## src/rtl/mem_pkg.sv

```systemverilog
// Shared definitions for the RAM request sequencer: access-size encodings,
// sequencer states, default address width and read-data zero extension.
package mem_pkg;

   localparam int MEM_ADDR_W = 8;

   localparam logic [1:0] WS_BYTE  = 2'b00;
   localparam logic [1:0] WS_HALF  = 2'b01;
   localparam logic [1:0] WS_WORD  = 2'b10;
   localparam logic [1:0] WS_DWORD = 2'b11;

   typedef enum logic [1:0] {
      S_IDLE = 2'd0,
      S_WAIT = 2'd1,
      S_GAP  = 2'd2
   } state_t;

   // Zero-extend a single-beat read to 64 bits according to its size.
   function automatic logic [63:0] zext(input logic [1:0] ws, input logic [31:0] d);
      case (ws)
         WS_BYTE: return {56'd0, d[7:0]};
         WS_HALF: return {48'd0, d[15:0]};
         WS_WORD: return {32'd0, d};
         default: return {32'd0, d};
      endcase
   endfunction

endpackage

```

## src/rtl/mac_timeout_ctr.sv

```systemverilog
// Per-beat Moc wait counter. Cleared outside the wait state, counts every
// enabled edge; 'expired' flags the enabled edge on which the count reaches MAX.
module mac_timeout_ctr #(
   parameter int W   = 8,
   parameter int MAX = 15
) (
   input  logic clk,
   input  logic rst,
   input  logic clr,
   input  logic en,
   output logic expired
);

   localparam logic [W-1:0] LIM = W'(MAX);

   logic [W-1:0] cnt;
   logic [W-1:0] cnt_nxt;

   assign cnt_nxt = cnt + W'(1);
   assign expired = en && (cnt_nxt == LIM);

   // Count wait edges; clear has priority so each beat starts from zero.
   always_ff @(posedge clk or posedge rst) begin
      if (rst)      cnt <= '0;
      else if (clr) cnt <= '0;
      else if (en)  cnt <= cnt_nxt;
   end

endmodule

```

## src/rtl/mem_access_ctrl.sv

```systemverilog
// Request sequencer in front of the 256x8 RAM. Accepts b/h/w/dw requests,
// drives Mov/RW/ws/Address/DataIn, waits for Moc with a per-beat timeout and
// splits doublewords into two 32-bit beats (high half first, same address).
// Build option MEM_WRITE_POSTED_EN: write beats complete on the edge after
// the blank edge without waiting for Moc, so writes can never time out.
module mem_access_ctrl
   import mem_pkg::*;
#(
   parameter int ADDR_W  = MEM_ADDR_W,
   parameter int TIMEOUT = 15
) (
   input  logic              Clk,
   input  logic              Reset,
   input  logic              ReqValid,
   output logic              ReqReady,
   input  logic              ReqRW,
   input  logic [1:0]        ReqWs,
   input  logic [ADDR_W-1:0] ReqAddr,
   input  logic [63:0]       ReqData,
   output logic              RspValid,
   output logic [63:0]       RspData,
   output logic              RspErr,
   output logic              Mov,
   output logic              RW,
   output logic [1:0]        Ws,
   output logic [ADDR_W-1:0] Address,
   output logic [31:0]       MemDataIn,
   input  logic [31:0]       MemDataOut,
   input  logic              Moc
);

   state_t      state;
   logic [31:0] data_lo;   // low half of a doubleword, sent on beat 1
   logic        beat;      // 0 = first beat, 1 = second doubleword beat
   logic        blank;     // first wait edge after Mov rises ignores Moc
   logic        posted;
   logic        done;
   logic        tmo_exp;

`ifdef MEM_WRITE_POSTED_EN
   assign posted = ~RW;
`else
   assign posted = 1'b0;
`endif

   assign ReqReady = (state == S_IDLE);
   assign done     = ~blank & (Moc | posted);

   mac_timeout_ctr #(.W(8), .MAX(TIMEOUT)) u_tmo (
      .clk     (Clk),
      .rst     (Reset),
      .clr     (state != S_WAIT),
      .en      (state == S_WAIT),
      .expired (tmo_exp)
   );

   // Sequencer: accept, wait for Moc per beat, insert the Mov-low gap, respond.
   always_ff @(posedge Clk or posedge Reset) begin
      if (Reset) begin
         state     <= S_IDLE;
         Mov       <= 1'b0;
         RW        <= 1'b0;
         Ws        <= 2'b00;
         Address   <= '0;
         MemDataIn <= '0;
         RspValid  <= 1'b0;
         RspData   <= '0;
         RspErr    <= 1'b0;
         beat      <= 1'b0;
         blank     <= 1'b0;
         data_lo   <= '0;
      end else begin
         RspValid <= 1'b0;
         case (state)
            S_IDLE: begin
               if (ReqValid) begin
                  Mov       <= 1'b1;
                  RW        <= ReqRW;
                  Ws        <= ReqWs;
                  Address   <= ReqAddr;
                  MemDataIn <= (ReqWs == WS_DWORD) ? ReqData[63:32] : ReqData[31:0];
                  data_lo   <= ReqData[31:0];
                  beat      <= 1'b0;
                  blank     <= 1'b1;
                  state     <= S_WAIT;
               end
            end
            S_WAIT: begin
               blank <= 1'b0;
               if (done) begin
                  Mov <= 1'b0;
                  if (Ws == WS_DWORD && !beat) begin
                     RspData[63:32] <= MemDataOut;
                     state          <= S_GAP;
                  end else begin
                     RspValid <= 1'b1;
                     RspErr   <= 1'b0;
                     if (!RW)
                        RspData <= '0;
                     else if (Ws == WS_DWORD)
                        RspData[31:0] <= MemDataOut;
                     else
                        RspData <= zext(Ws, MemDataOut);
                     state <= S_IDLE;
                  end
               end else if (tmo_exp && !posted) begin
                  Mov      <= 1'b0;
                  RspValid <= 1'b1;
                  RspErr   <= 1'b1;
                  RspData  <= '0;
                  state    <= S_IDLE;
               end
            end
            S_GAP: begin
               beat      <= 1'b1;
               MemDataIn <= data_lo;
               Mov       <= 1'b1;
               blank     <= 1'b1;
               state     <= S_WAIT;
            end
            default: state <= S_IDLE;
         endcase
      end
   end

endmodule
```

## config.mk

```make
export PLATFORM = ihp-sg13g2
export DESIGN_NAME = mem_access_ctrl
export DESIGN_NICKNAME = d
export VERILOG_FILES = /design/src/rtl/mem_pkg.sv /design/src/rtl/mac_timeout_ctr.sv /design/src/rtl/mem_access_ctrl.sv
export SDC_FILE = /design/constraint.sdc
export NUM_CORES = 1
export LEC_CHECK = 0
export BUFFER_PORTS_ARGS = -buffer_cell sg13g2_buf_4
export CAP_MARGIN = 10
export CORE_AREA = 18 18 205 208
export DETAILED_ROUTE_END_ITERATION = 10
export DIE_AREA = 0 0 223 226
export SLEW_MARGIN = 0
export SYNTH_ARGS = -nofsm -noshare
export SYNTH_HDL_FRONTEND = slang
export SYNTH_SLANG_ARGS = --single-unit
```

## constraint.sdc

```tcl
create_clock -name Clk -period 5.7 [get_ports Clk]
set_input_delay 0.285 -clock Clk [delete_from_list [all_inputs] [get_ports Clk]]
set_output_delay 0.285 -clock Clk [all_outputs]
set_load 0.1 [all_outputs]
```

==> results.md, run 1 <==
* Post_cts resized at 0
* Clock tree buffer depth at 3
* Cell area after synthesis at 13,780 sq um
* #FFs+latches synth at 154
* Power Density at 301.2 nW/um^2
* Initial antenna violation count at 0
* Least-Margin Pin Slew at 0.5912 ns
* Diodes inserted at 0
* Clock-pin slew on the worst setup and hold paths at 0.03 ns
* Max frequency at 0.5439 GHz
* CP Capture Type: flop
* HPWL reported at the end of detailed placement at 26,430 um
* Post-synth cell types at 31
* Vias per cell at 6.053
* Max Slew Vio Count at 0
* Vias at 6,344
* Tcrit/Tclk final at 32.26%
* Pins over their fanout limit at 1
* Worst skew pair latency at 0.37 ns
* DRC viols at 0
* Fin crit period at 1.839 ns
* P_leak at 1196 nW
* Pin count of the biggest net entering global routing at 17
* Critical Path Fanout Max at 8
* WP data required at 5.94 ns
* Metal3 wire length at 16,100 um
* Commonest non-fill, non-tap cell in the layout: buf_4
* Initial Utilization at 39.06%
* DIE AREA at 50,400 sq um
* Post-CTS Hold Buffers at 0
* Max_slew headroom at 76.42%
* Placer Congestion at 0.5784
* Die height at 226 um
* Min-delay worst type: input pin to flop
* H-tree Lvls at 5
* Outcome: complete, but fails checks
* IR drop worst, VDD at 3.056 mV
* Num CTS Buffers at 49
* DR WL/cell at 31.00 um
* Nets at 1,155
* CTS tree: done
* Wire length on Metal2 at 15,850 um
* Post-synthesis cell count at 739
* Setup Fix Bufs, Post-CTS at 0
* YS warnings at 1
* Final non-filler cell total at 1,048
* Congestion Overflow GR at 0
* Initial DRC Count at 351
* Overall Power at 5.598 mW
* GRT Total Usage at 8.568%
* Critical path arrival at 2.07 ns
* DR WL Metal4 at 532 um
* Detailed Routing Iterations Pass 1 at 4
* Setup Skew at 0.008796 ns
* First-pass GRT wire length at 49,530 um
* Std cell rows at 50
* IO buf count at 221
* Area growth, synth to finish at 34.83%
* Die X at 223 um
* RSZ-0062 raised after global routing: false
* CTS Sinks at 154
* Commonest non-fill, non-tap cells in the layout: buf_4, dfrbpq_1, buf_1, o21ai_1, mux2_1
* DRT Wirelength at 32,480 um
* Post-route ant nets at 0
* Setup TNS at 0 ns
* Max Cap Violations at 0
* Tap Cells at 0
* Layout cell share with drive strength beyond 1 at 26.34%
* Critical path type: flop to flop
* Syn Area/Cell at 18.65 sq um
* Failing checks: max-fanout violations
* Final hold violations at 0
* Post-synthesis net count at 850
* CTS Root Cell: buf_8
* Dpl cells at 993
* Setup violators final at 0
* Core area at 35,290 sq um
* Vias in the first global route at 7,000
* Sequential fraction of the synthesis area at 54.74%
* I/O pin count at 222
* CP startpoint kind: flop
==> through the flow <==
step | area, sq um | util (%) | setup WS, ns | hold slack (ns)
finish | 18580 | 52.66 | 3.861 | 0.08583
global route | 18580 | 52.66 | 3.699 | 0.04813
CTS | 18580 | 52.66 | 3.882 | 0.06011
detailed placement | 17050 | 48.31 | 3.729 | 0.2790
global placement | 17050 | 48.31 | 3.786 | 0.2746
floorplan | 13780 | - | 2.584 | 0.2995
==> final cells by class <==
cell class / count / area [sq um]
clock inverter: 6 / 32.66
fill: 1937 / 16710
timing repair buffer: 334 / 4028
inverter: 37 / 201.4
multi-input combinational: 468 / 5274
sequential: 154 / 7544
clock buffer: 49 / 1504
==> metal layers <==
metal | up-vias | GRT usage [%] | share of wire, %
Metal1 | 3381 | - | -
Metal2 | 2877 | 19.19 | 49
Metal3 | 86 | 15.26 | 50
Metal4 | 0 | 0.1281 | 1.6
Metal5 | - | 0 | 0
==> power by group <==
group | total (mW) | switching [mW] | internal (mW)
Clock | 1.20 | 0.368 | 0.834
Sequential | 2.25 | 0.185 | 2.07
Combinational | 2.14 | 1.52 | 0.621
Total | 5.60 | 2.07 | 3.52
==> sequential cells by signal (all words and copies together) (netlist names) <==
name	cells
data_lo	32
u_tmo.cnt	8
Address	8
MemDataIn	32
Ws	2
Mov	1
blank	1
RW	1
RspErr	1
RspValid	1
state	2
beat	1
RspData	64
==> cell families after synthesis <==
group / Yosys count / synth area share [%]
buffers and inverters: 117 / 7.003
muxes: 77 / 10.14
and+or+nand+nor: 146 / 9.176
DFF: 154 / 54.74
xor gates and xnor gates: 7 / 0.7372
AOI/OAI and AO/OA: 238 / 18.21
==> critical path, stage by stage, from the launching register on <==
cell	delay [ns]
dfrbpq_1	0.22
nand2b_1	0.21
nor3_1	0.52
buf_1	0.31
buf_1	0.24
o21ai_1	0.12
o21ai_1	0.09
==> worst paths after layout <==
check	from	end	slack [ns]	cells past startpoint
setup reg to reg	blank	RspData[54]	3.86	6
min in group asynchronous	Reset	MemDataIn[29]	0.25	2
setup / recovery	blank	RspData[54]	3.86	6
hold reg to reg	MemDataIn[3]	MemDataIn[3]	0.28	2
hold / removal	MemDataOut[30]	RspData[62]	0.09	3
max in group asynchronous	Reset	RspData[27]	4.14	8
==> Yosys cell counts (all sizes together) <==
| master | number | area (sq um) |
|---|---|---|
| nand3 | 10 | 90.72 |
| inv | 37 | 201.4 |
| dfrbpq | 154 | 7544 |
| nand3b | 2 | 25.40 |
| a21o | 32 | 406.4 |
| nand2b | 3 | 27.22 |
| nor2b | 5 | 48.99 |
| xor2 | 5 | 72.58 |
| nor3 | 4 | 43.55 |
| o21ai | 107 | 970.7 |
| nand4 | 21 | 228.6 |
| buf | 80 | 763.9 |
| mux2 | 77 | 1397 |
| a22oi | 34 | 368.9 |
| nand2 | 73 | 537.1 |
| or4 | 1 | 14.52 |
| or2 | 9 | 81.65 |
| and4 | 2 | 29.03 |
| nor4 | 2 | 32.66 |
| a21oi | 33 | 299.4 |
| xnor2 | 2 | 29.03 |
| a221oi | 32 | 464.5 |
| nor2 | 14 | 105.2 |
Power figures use the tool's default switching activity.
==> run 2, diff against run 1 <==
--- a/config.mk
+++ b/config.mk
@@ -10,6 +10,7 @@
 export CORE_AREA = 18 18 205 208
 export DETAILED_ROUTE_END_ITERATION = 10
 export DIE_AREA = 0 0 223 226
+export PLACE_DENSITY = 0.66
 export SLEW_MARGIN = 0
 export SYNTH_ARGS = -nofsm -noshare
 export SYNTH_HDL_FRONTEND = slang
==> constraint.sdc (replaced) <==
create_clock -name Clk -period 1.55 [get_ports Clk]
set_input_delay 0.0775 -clock Clk [delete_from_list [all_inputs] [get_ports Clk]]
set_output_delay 0.0775 -clock Clk [all_outputs]
set_load 0.1 [all_outputs]
==> run 2 against run 1 <==
Compared with the run above: the flow still finishes with violations (max-fanout violations); global-route usage increased by 0.52 points; fmax is 27% higher; sequential share of layout area fell by 3.3 points; power grew to 3.7 times the previous value; clock power grew to 3.7 times the previous value; setup slack worse by 3.8 ns; core utilization rose by 4.7 points; clock skew is 0.0074 ns higher; routed wire length rose by 6.7%; die area unchanged; largest power group unchanged.
==> results.md, run 2 (synthesis gave the netlist of run 1 again) <==
* IR drop worst, VDD at 18.97 mV (+520%)
* H-tree Lvls at 5 (unchanged)
* CTS Root Cell: buf_8
* Critical path type: flop to flop
* GRT Total Usage at 9.083% (+0.52 points)
* Setup violators final at 0 (unchanged)
* DRT Wirelength at 34,650 um (+6.7%)
* Commonest non-fill, non-tap cell in the layout: buf_4
* Setup TNS at 0 ns (unchanged)
* Failing checks: max-fanout violations
* Min-delay worst type: input pin to flop
* CTS tree: done
* Max Cap Violations at 0 (unchanged)
* Outcome: complete, but fails checks
* Wire length on Metal2 at 17,510 um (+10%)
* CP Capture Type: flop
* Metal3 wire length at 16,470 um (+2.3%)
* Clock tree buffer depth at 3 (unchanged)
* Max reg flops at 64 (unchanged)
* IO buf count at 221 (unchanged)
* Die height at 226 um (unchanged)
* Top Registers: RspData x64, MemDataIn x32, data_lo x32
* Worst skew pair latency at 0.38 ns (about the same)
* Fillcell total at 1,796 (-7.3%)
* DR WL/cell at 29.90 um (-3.5%)
* Setup Skew at 0.01624 ns (+0.007440 ns)
* Tcrit/Tclk final at 93.60% (+61 points)
* Initial Utilization at 39.06% (unchanged)
* Area growth, synth to finish at 46.75%
* CP startpoint kind: flop
* RSZ-0062 raised after global routing: false
* Max Slew Vio Count at 0 (unchanged)
* Least-Margin Pin Slew at 0.3920 ns (-0.1992 ns)
* Nets at 1,266 (+9.6%)
* WP data required at 1.80 ns (-4.14 ns)
* Max frequency at 0.6893 GHz (+27%)
* Final hold violations at 0 (unchanged)
* Clock-pin slew on the worst setup and hold paths at 0.03 ns (about the same)
* Max_slew headroom at 84.37% (+7.9 points)
* Std cell rows at 50 (unchanged)
* Most used cell, CP: buf_1
* Final Core Density at 57.32% (+4.7 points)
* Placer Congestion at 0.5789 (about the same)
* DR WL Metal4 at 669 um (+26%)
* Congestion Overflow GR at 0 (unchanged)
* Detailed Routing Iterations Pass 1 at 4 (unchanged)
* Diodes inserted at 0 (unchanged)
* Post-route ant nets at 0 (unchanged)
* Biggest register: RspData
* First-pass GRT wire length at 52,670 um (+6.3%)
* Pin count of the biggest net entering global routing at 17 (unchanged)
* Layout cell share with drive strength beyond 1 at 26.23% (-0.11 points)
* Top Family by Delay on Critical Path: buffers and inverters
* Initial antenna violation count at 0 (unchanged)
* CTS Sinks at 154 (unchanged)
* Initial DRC Count at 336 (-4.3%)
* Vias per cell at 5.861 (-3.2%)
* Critical Path Fanout Max at 8 (unchanged)
* Slowest CP cell: dfrbpq_1
* Num CTS Buffers at 49 (unchanged)
* CP bufs+invs at 4 (+2)
* Fin crit period at 1.451 ns (-0.3879 ns)
* Commonest non-fill, non-tap cells in the layout: buf_4, dfrbpq_1, buf_1, o21ai_1, dlygate4sd3_1
* DRC viols at 0 (unchanged)
* I/O pin count at 222 (unchanged)
* P_leak at 1135 nW (-5.1%)
* Power Density at 1029 nW/um^2 (+240%)
* Critical path arrival at 1.71 ns (-0.36 ns)
* Pins over their fanout limit at 1 (unchanged)
* Vias at 6,793 (+7.1%)
* Max stage delay on crit path at 0.24 ns (-0.28 ns)
* Tap Cells at 0 (unchanged)
* Die X at 223 um (unchanged)
* Vias in the first global route at 7,364 (+5.2%)
* DIE AREA at 50,400 sq um (unchanged)
* Critical path, cell by cell: nor2b_1, nand4_1, buf_4, buf_2, buf_1, buf_1, a221oi_1, a21o_1
* Core area at 35,290 sq um (unchanged)
* HPWL reported at the end of detailed placement at 27,440 um (+3.9%)
run 2: layout make-up:
type | instances | area [sq um] | area share, %
Sequential cell | 154 | 7544 | 37.29
Timing Repair Buffer | 445 | 5666 | 28.01
Multi-Input combinational cell | 468 | 5274 | 26.07
Clock buffer | 49 | 1504 | 7.436
Inverter | 37 | 206.8 | 1.023
Clock inverter | 6 | 32.66 | 0.1614
run 2: power by group:
group / internal [mW] / switching [mW]
logic: 2.47 / 5.68
clock network: 3.07 / 1.35
registers: 7.61 / 0.634
total: 13.2 / 7.66
run 2: timing repair:
item                                    in CTS  in global routing
gates resized for setup                      0                  1
hold buffers                                77                  1
setup buffers                                0                  4
endpoints found under the setup margin       0                 40
hold endpoints to repair                   104                  1
run 2: through the flow:
| step | cells | cell area, sq um | power (mW) | hold slack [ns] | worst slack (ns) |
|---|---|---|---|---|---|
| 2_1_floorplan | 739 | 13790 | 13.94 | 0.1731 | 0.09481 |
| 3_3_place_gp | 1022 | 17370 | 16.28 | 0.2440 | 0.1359 |
| 3_5_place_dp | 1022 | 17370 | 16.36 | 0.2447 | 0.06126 |
| 4_1_cts | 1154 | 20170 | 20.91 | 0.002400 | 0.02941 |
| 5_1_grt | 1159 | 20230 | 21.61 | 0.007048 | 0.009075 |
| 6_report | 1159 | 20230 | 20.82 | 0.02900 | 0.09926 |
run 2: final timing paths:
kind                                    from            to  slack (ns)  depth (start not counted)
worst max-delay path            u_tmo.cnt[1]   RspData[25]         0.1                          8
worst min-delay path             ReqData[35]  MemDataIn[3]        0.03                          4
worst max register to register  u_tmo.cnt[1]   RspData[25]         0.1                          8
worst min register to register  MemDataIn[3]  MemDataIn[3]        0.28                          2
max in group asynchronous              Reset   RspData[33]        0.70                          5
min in group asynchronous              Reset   RspData[53]        0.31                          3
run 2: layer usage:
| metal | vias up | share of wire [%] | global-route usage, % |
|---|---|---|---|
| Metal5 | - | 0 | 0 |
| Metal4 | 0 | 1.9 | 0.1110 |
| Metal3 | 105 | 48 | 15.50 |
| Metal2 | 3086 | 51 | 21.21 |
| Metal1 | 3602 | - | - |
run 2: worst register-to-register path, delay by kind of cell, from the launching register on:
family                 cells  stage delay, ns
AO/OA/AOI/OAI              2            0.30
flip-flops                 1            0.24
AND/OR/NAND/NOR            2            0.26
buffers and inverters      4            0.52
==> run 3, diff against run 2 <==
--- a/config.mk
+++ b/config.mk
@@ -7,10 +7,10 @@
 export LEC_CHECK = 0
 export BUFFER_PORTS_ARGS = -buffer_cell sg13g2_buf_4
 export CAP_MARGIN = 10
-export CORE_AREA = 18 18 205 208
+export CORE_AREA = 18 18 203 206
 export DETAILED_ROUTE_END_ITERATION = 10
-export DIE_AREA = 0 0 223 226
-export PLACE_DENSITY = 0.66
+export DIE_AREA = 0 0 221 224
+export PLACE_DENSITY = 0.67
 export SLEW_MARGIN = 0
 export SYNTH_ARGS = -nofsm -noshare
 export SYNTH_HDL_FRONTEND = slang
==> run 3 against run 2 <==
Compared with the run above: the run still ends with max-fanout violations unresolved; critical path depth fell by 2; clock skew down 0.012 ns; setup slack improved by 0.0080 ns; first-iteration DRC count grew 6.8%; sequential cell count unchanged; hold slack gained 0.0093 ns; cell count stayed put; routed wire length increased by 0.51%; power is 0.19% higher; critical endpoint is now RspData[15]; largest cell class unchanged.
==> results.md, run 3 (synthesis gave the netlist of run 1 again) <==
* Clock tree buffer depth at 3 (unchanged)
* Std cell rows at 49 (-2.0%)
* WP depth at 6 (-2)
* Final non-filler cell total at 1,159 (unchanged)
* Setup ws final at 0.1072 ns (+0.007965 ns)
* Die height at 224 um (-0.88%)
* Initial DRC Count at 359 (+6.8%)
* Commonest non-fill, non-tap cells in the layout: buf_4, dfrbpq_1, buf_1, o21ai_1
* CTS Sinks at 154 (unchanged)
* Critical path type: flop to flop
* Die X at 221 um (-0.90%)
* Vias per cell at 5.885 (+0.41%)
* Layout cell share with drive strength beyond 1 at 25.97% (-0.26 points)
* P_leak at 1068 nW (-5.9%)
* Pins over their fanout limit at 1 (unchanged)
* Max reg flops at 64 (unchanged)
* DR WL/cell at 30.05 um (+0.51%)
* Area of the multi-input gates at 5282 sq um (+0.14%)
* Area growth, synth to finish at 46.68% (about the same)
* IO buf count at 221 (unchanged)
* HPWL reported at the end of detailed placement at 27,450 um (about the same)
* Setup TNS at 0 ns (unchanged)
* Vias in the first global route at 7,416 (+0.71%)
* Worst skew pair latency at 0.37 ns (about the same)
* Diodes inserted at 0 (unchanged)
* Worst hold stages at 4 (unchanged)
* Register area at 7544 sq um (unchanged)
* Tap Cells at 0 (unchanged)
* Top Registers: RspData x64, MemDataIn x32, data_lo x32
* Critical path, cell by cell: nor2b_2, nand4_1, buf_2, buf_1, a221oi_1, a21o_1
* Initial antenna violation count at 0 (unchanged)
* Critical Path Fanout Max at 8 (unchanged)
* DIE AREA at 49,500 sq um (-1.8%)
* GRT Total Usage at 9.356% (+0.27 points)
* Outcome: complete, but fails checks
* Pre-CTS setup slack at -0.005706 ns (-0.06696 ns)
* FF-to-FF path depth at 6 (-2)
* Placer Congestion at 0.5753 (-0.62%)
* H-tree Lvls at 5 (unchanged)
* Post-route ant nets at 0 (unchanged)
* Core area at 34,140 sq um (-3.3%)
* Clock-pin slew on the worst setup and hold paths at 0.03 ns (about the same)
* Critical path arrival at 1.69 ns (-0.02 ns)
* Max_slew headroom at 88.26% (+3.9 points)
* DRC viols at 0 (unchanged)
* Pin count of the biggest net entering global routing at 17 (unchanged)
* Power Density at 1032 nW/um^2 (+0.24%)
* CTS tree: done
* Least-Margin Pin Slew at 0.2944 ns (-0.09759 ns)
* Min-delay worst type: input pin to flop
* I/O pin count at 222 (unchanged)
* Max stage delay on crit path at 0.26 ns (+0.02 ns)
* CP bufs+invs at 2 (-2)
* Top Family by Delay on Critical Path: simple AND/OR/NAND/NOR gates
* CP startpoint kind: flop
* Setup Skew at 0.003903 ns (-0.01233 ns)
* Tcrit/Tclk final at 93.08% (-0.51 points)
* Max Cap Violations at 0 (unchanged)
* Initial Utilization at 40.38% (+1.3 points)
* Setup violators final at 0 (unchanged)
* Detailed Routing Iterations Pass 1 at 4 (unchanged)
* Fillcell total at 1,680 (-6.5%)
* WP data required at 1.80 ns (about the same)
* Num CTS Buffers at 49 (unchanged)
* Vias at 6,821 (+0.41%)
* CTS Root Cell: buf_8
* Max Slew Vio Count at 0 (unchanged)
* Fin crit period at 1.443 ns (-0.007964 ns)
* Congestion Overflow GR at 0 (unchanged)
* First-pass GRT wire length at 53,110 um (+0.83%)
* RSZ-0062 raised after global routing: false
* IR drop worst, VDD at 28.17 mV (+48%)
* Failing checks: max-fanout violations
* Slowest CP cell: nand4_1
* Nets at 1,266 (unchanged)
* Commonest non-fill, non-tap cell in the layout: buf_4
* Biggest register: RspData
* CP Capture Type: flop
* DRT Wirelength at 34,830 um (+0.51%)
* Final hold violations at 0 (unchanged)
* Max frequency at 0.6931 GHz (+0.55%)
* Dpl cells at 1,025 (+0.29%)
run 3: cell types whose count changed in the layout (fill, tap and decap cells not counted), sizes merged:
cell         before  now
buf             416  417
dlygate4sd3      78   77
run 3: worst paths after layout:
kind / start / endpoint / slack [ns]
setup / recovery: state[0] / RspData[15] / 0.11
hold / removal: ReqData[59] / MemDataIn[27] / 0.04
setup reg to reg: state[0] / RspData[15] / 0.11
hold reg to reg: MemDataIn[24] / MemDataIn[24] / 0.28
max in group asynchronous: Reset / RspData[22] / 0.68
min in group asynchronous: Reset / data_lo[3] / 0.34
run 3: layout make-up:
| cell class | count | share of cell area (%) |
|---|---|---|
| Clock buffer | 49 | 7.440 |
| Sequential cell | 154 | 37.31 |
| Clock inverter | 6 | 0.1615 |
| Multi-Input combinational cell | 468 | 26.12 |
| Timing Repair Buffer | 445 | 27.94 |
| Inverter | 37 | 1.023 |
run 3: repair_timing:
action | CTS | global route
hold buffers | 77 | 0
endpoints found under the hold margin | 105 | 0
setup buffers | 2 | 0
resized for setup | 1 | 4
setup endpoints to repair | 9 | 7
pin swaps | 1 | 0
run 3: through the flow:
stage | power [mW] | util, % | hold WS, ns | cell area (sq um)
after global routing | 21.65 | 59.22 | 0.03017 | 20220
final | 20.86 | 59.22 | 0.03828 | 20220
after global placement | 16.28 | 50.93 | 0.2469 | 17390
after floorplan | 13.94 | - | 0.1731 | 13790
after detailed placement | 16.37 | 50.95 | 0.2486 | 17390
after CTS | 20.93 | 59.18 | 0.01693 | 20210
run 3: routing by layer:
metal,share of wire [%],wire length [um],global-route usage [%]
Metal2,50,17300,21.96
Metal3,47,16440,15.83
Metal4,3.1,1084,0.1914
Metal5,0,0,0
run 3: worst min-delay path, stage by stage:
cell     delay, ns
buf_4         0.06
mux2_1        0.11
a22oi_1       0.07
o21ai_1       0.06
run 3: power breakdown:
group | switching [mW] | internal (mW)
sequential | 0.647 | 7.61
clock | 1.35 | 3.07
combinational | 5.70 | 2.48
total | 7.70 | 13.2
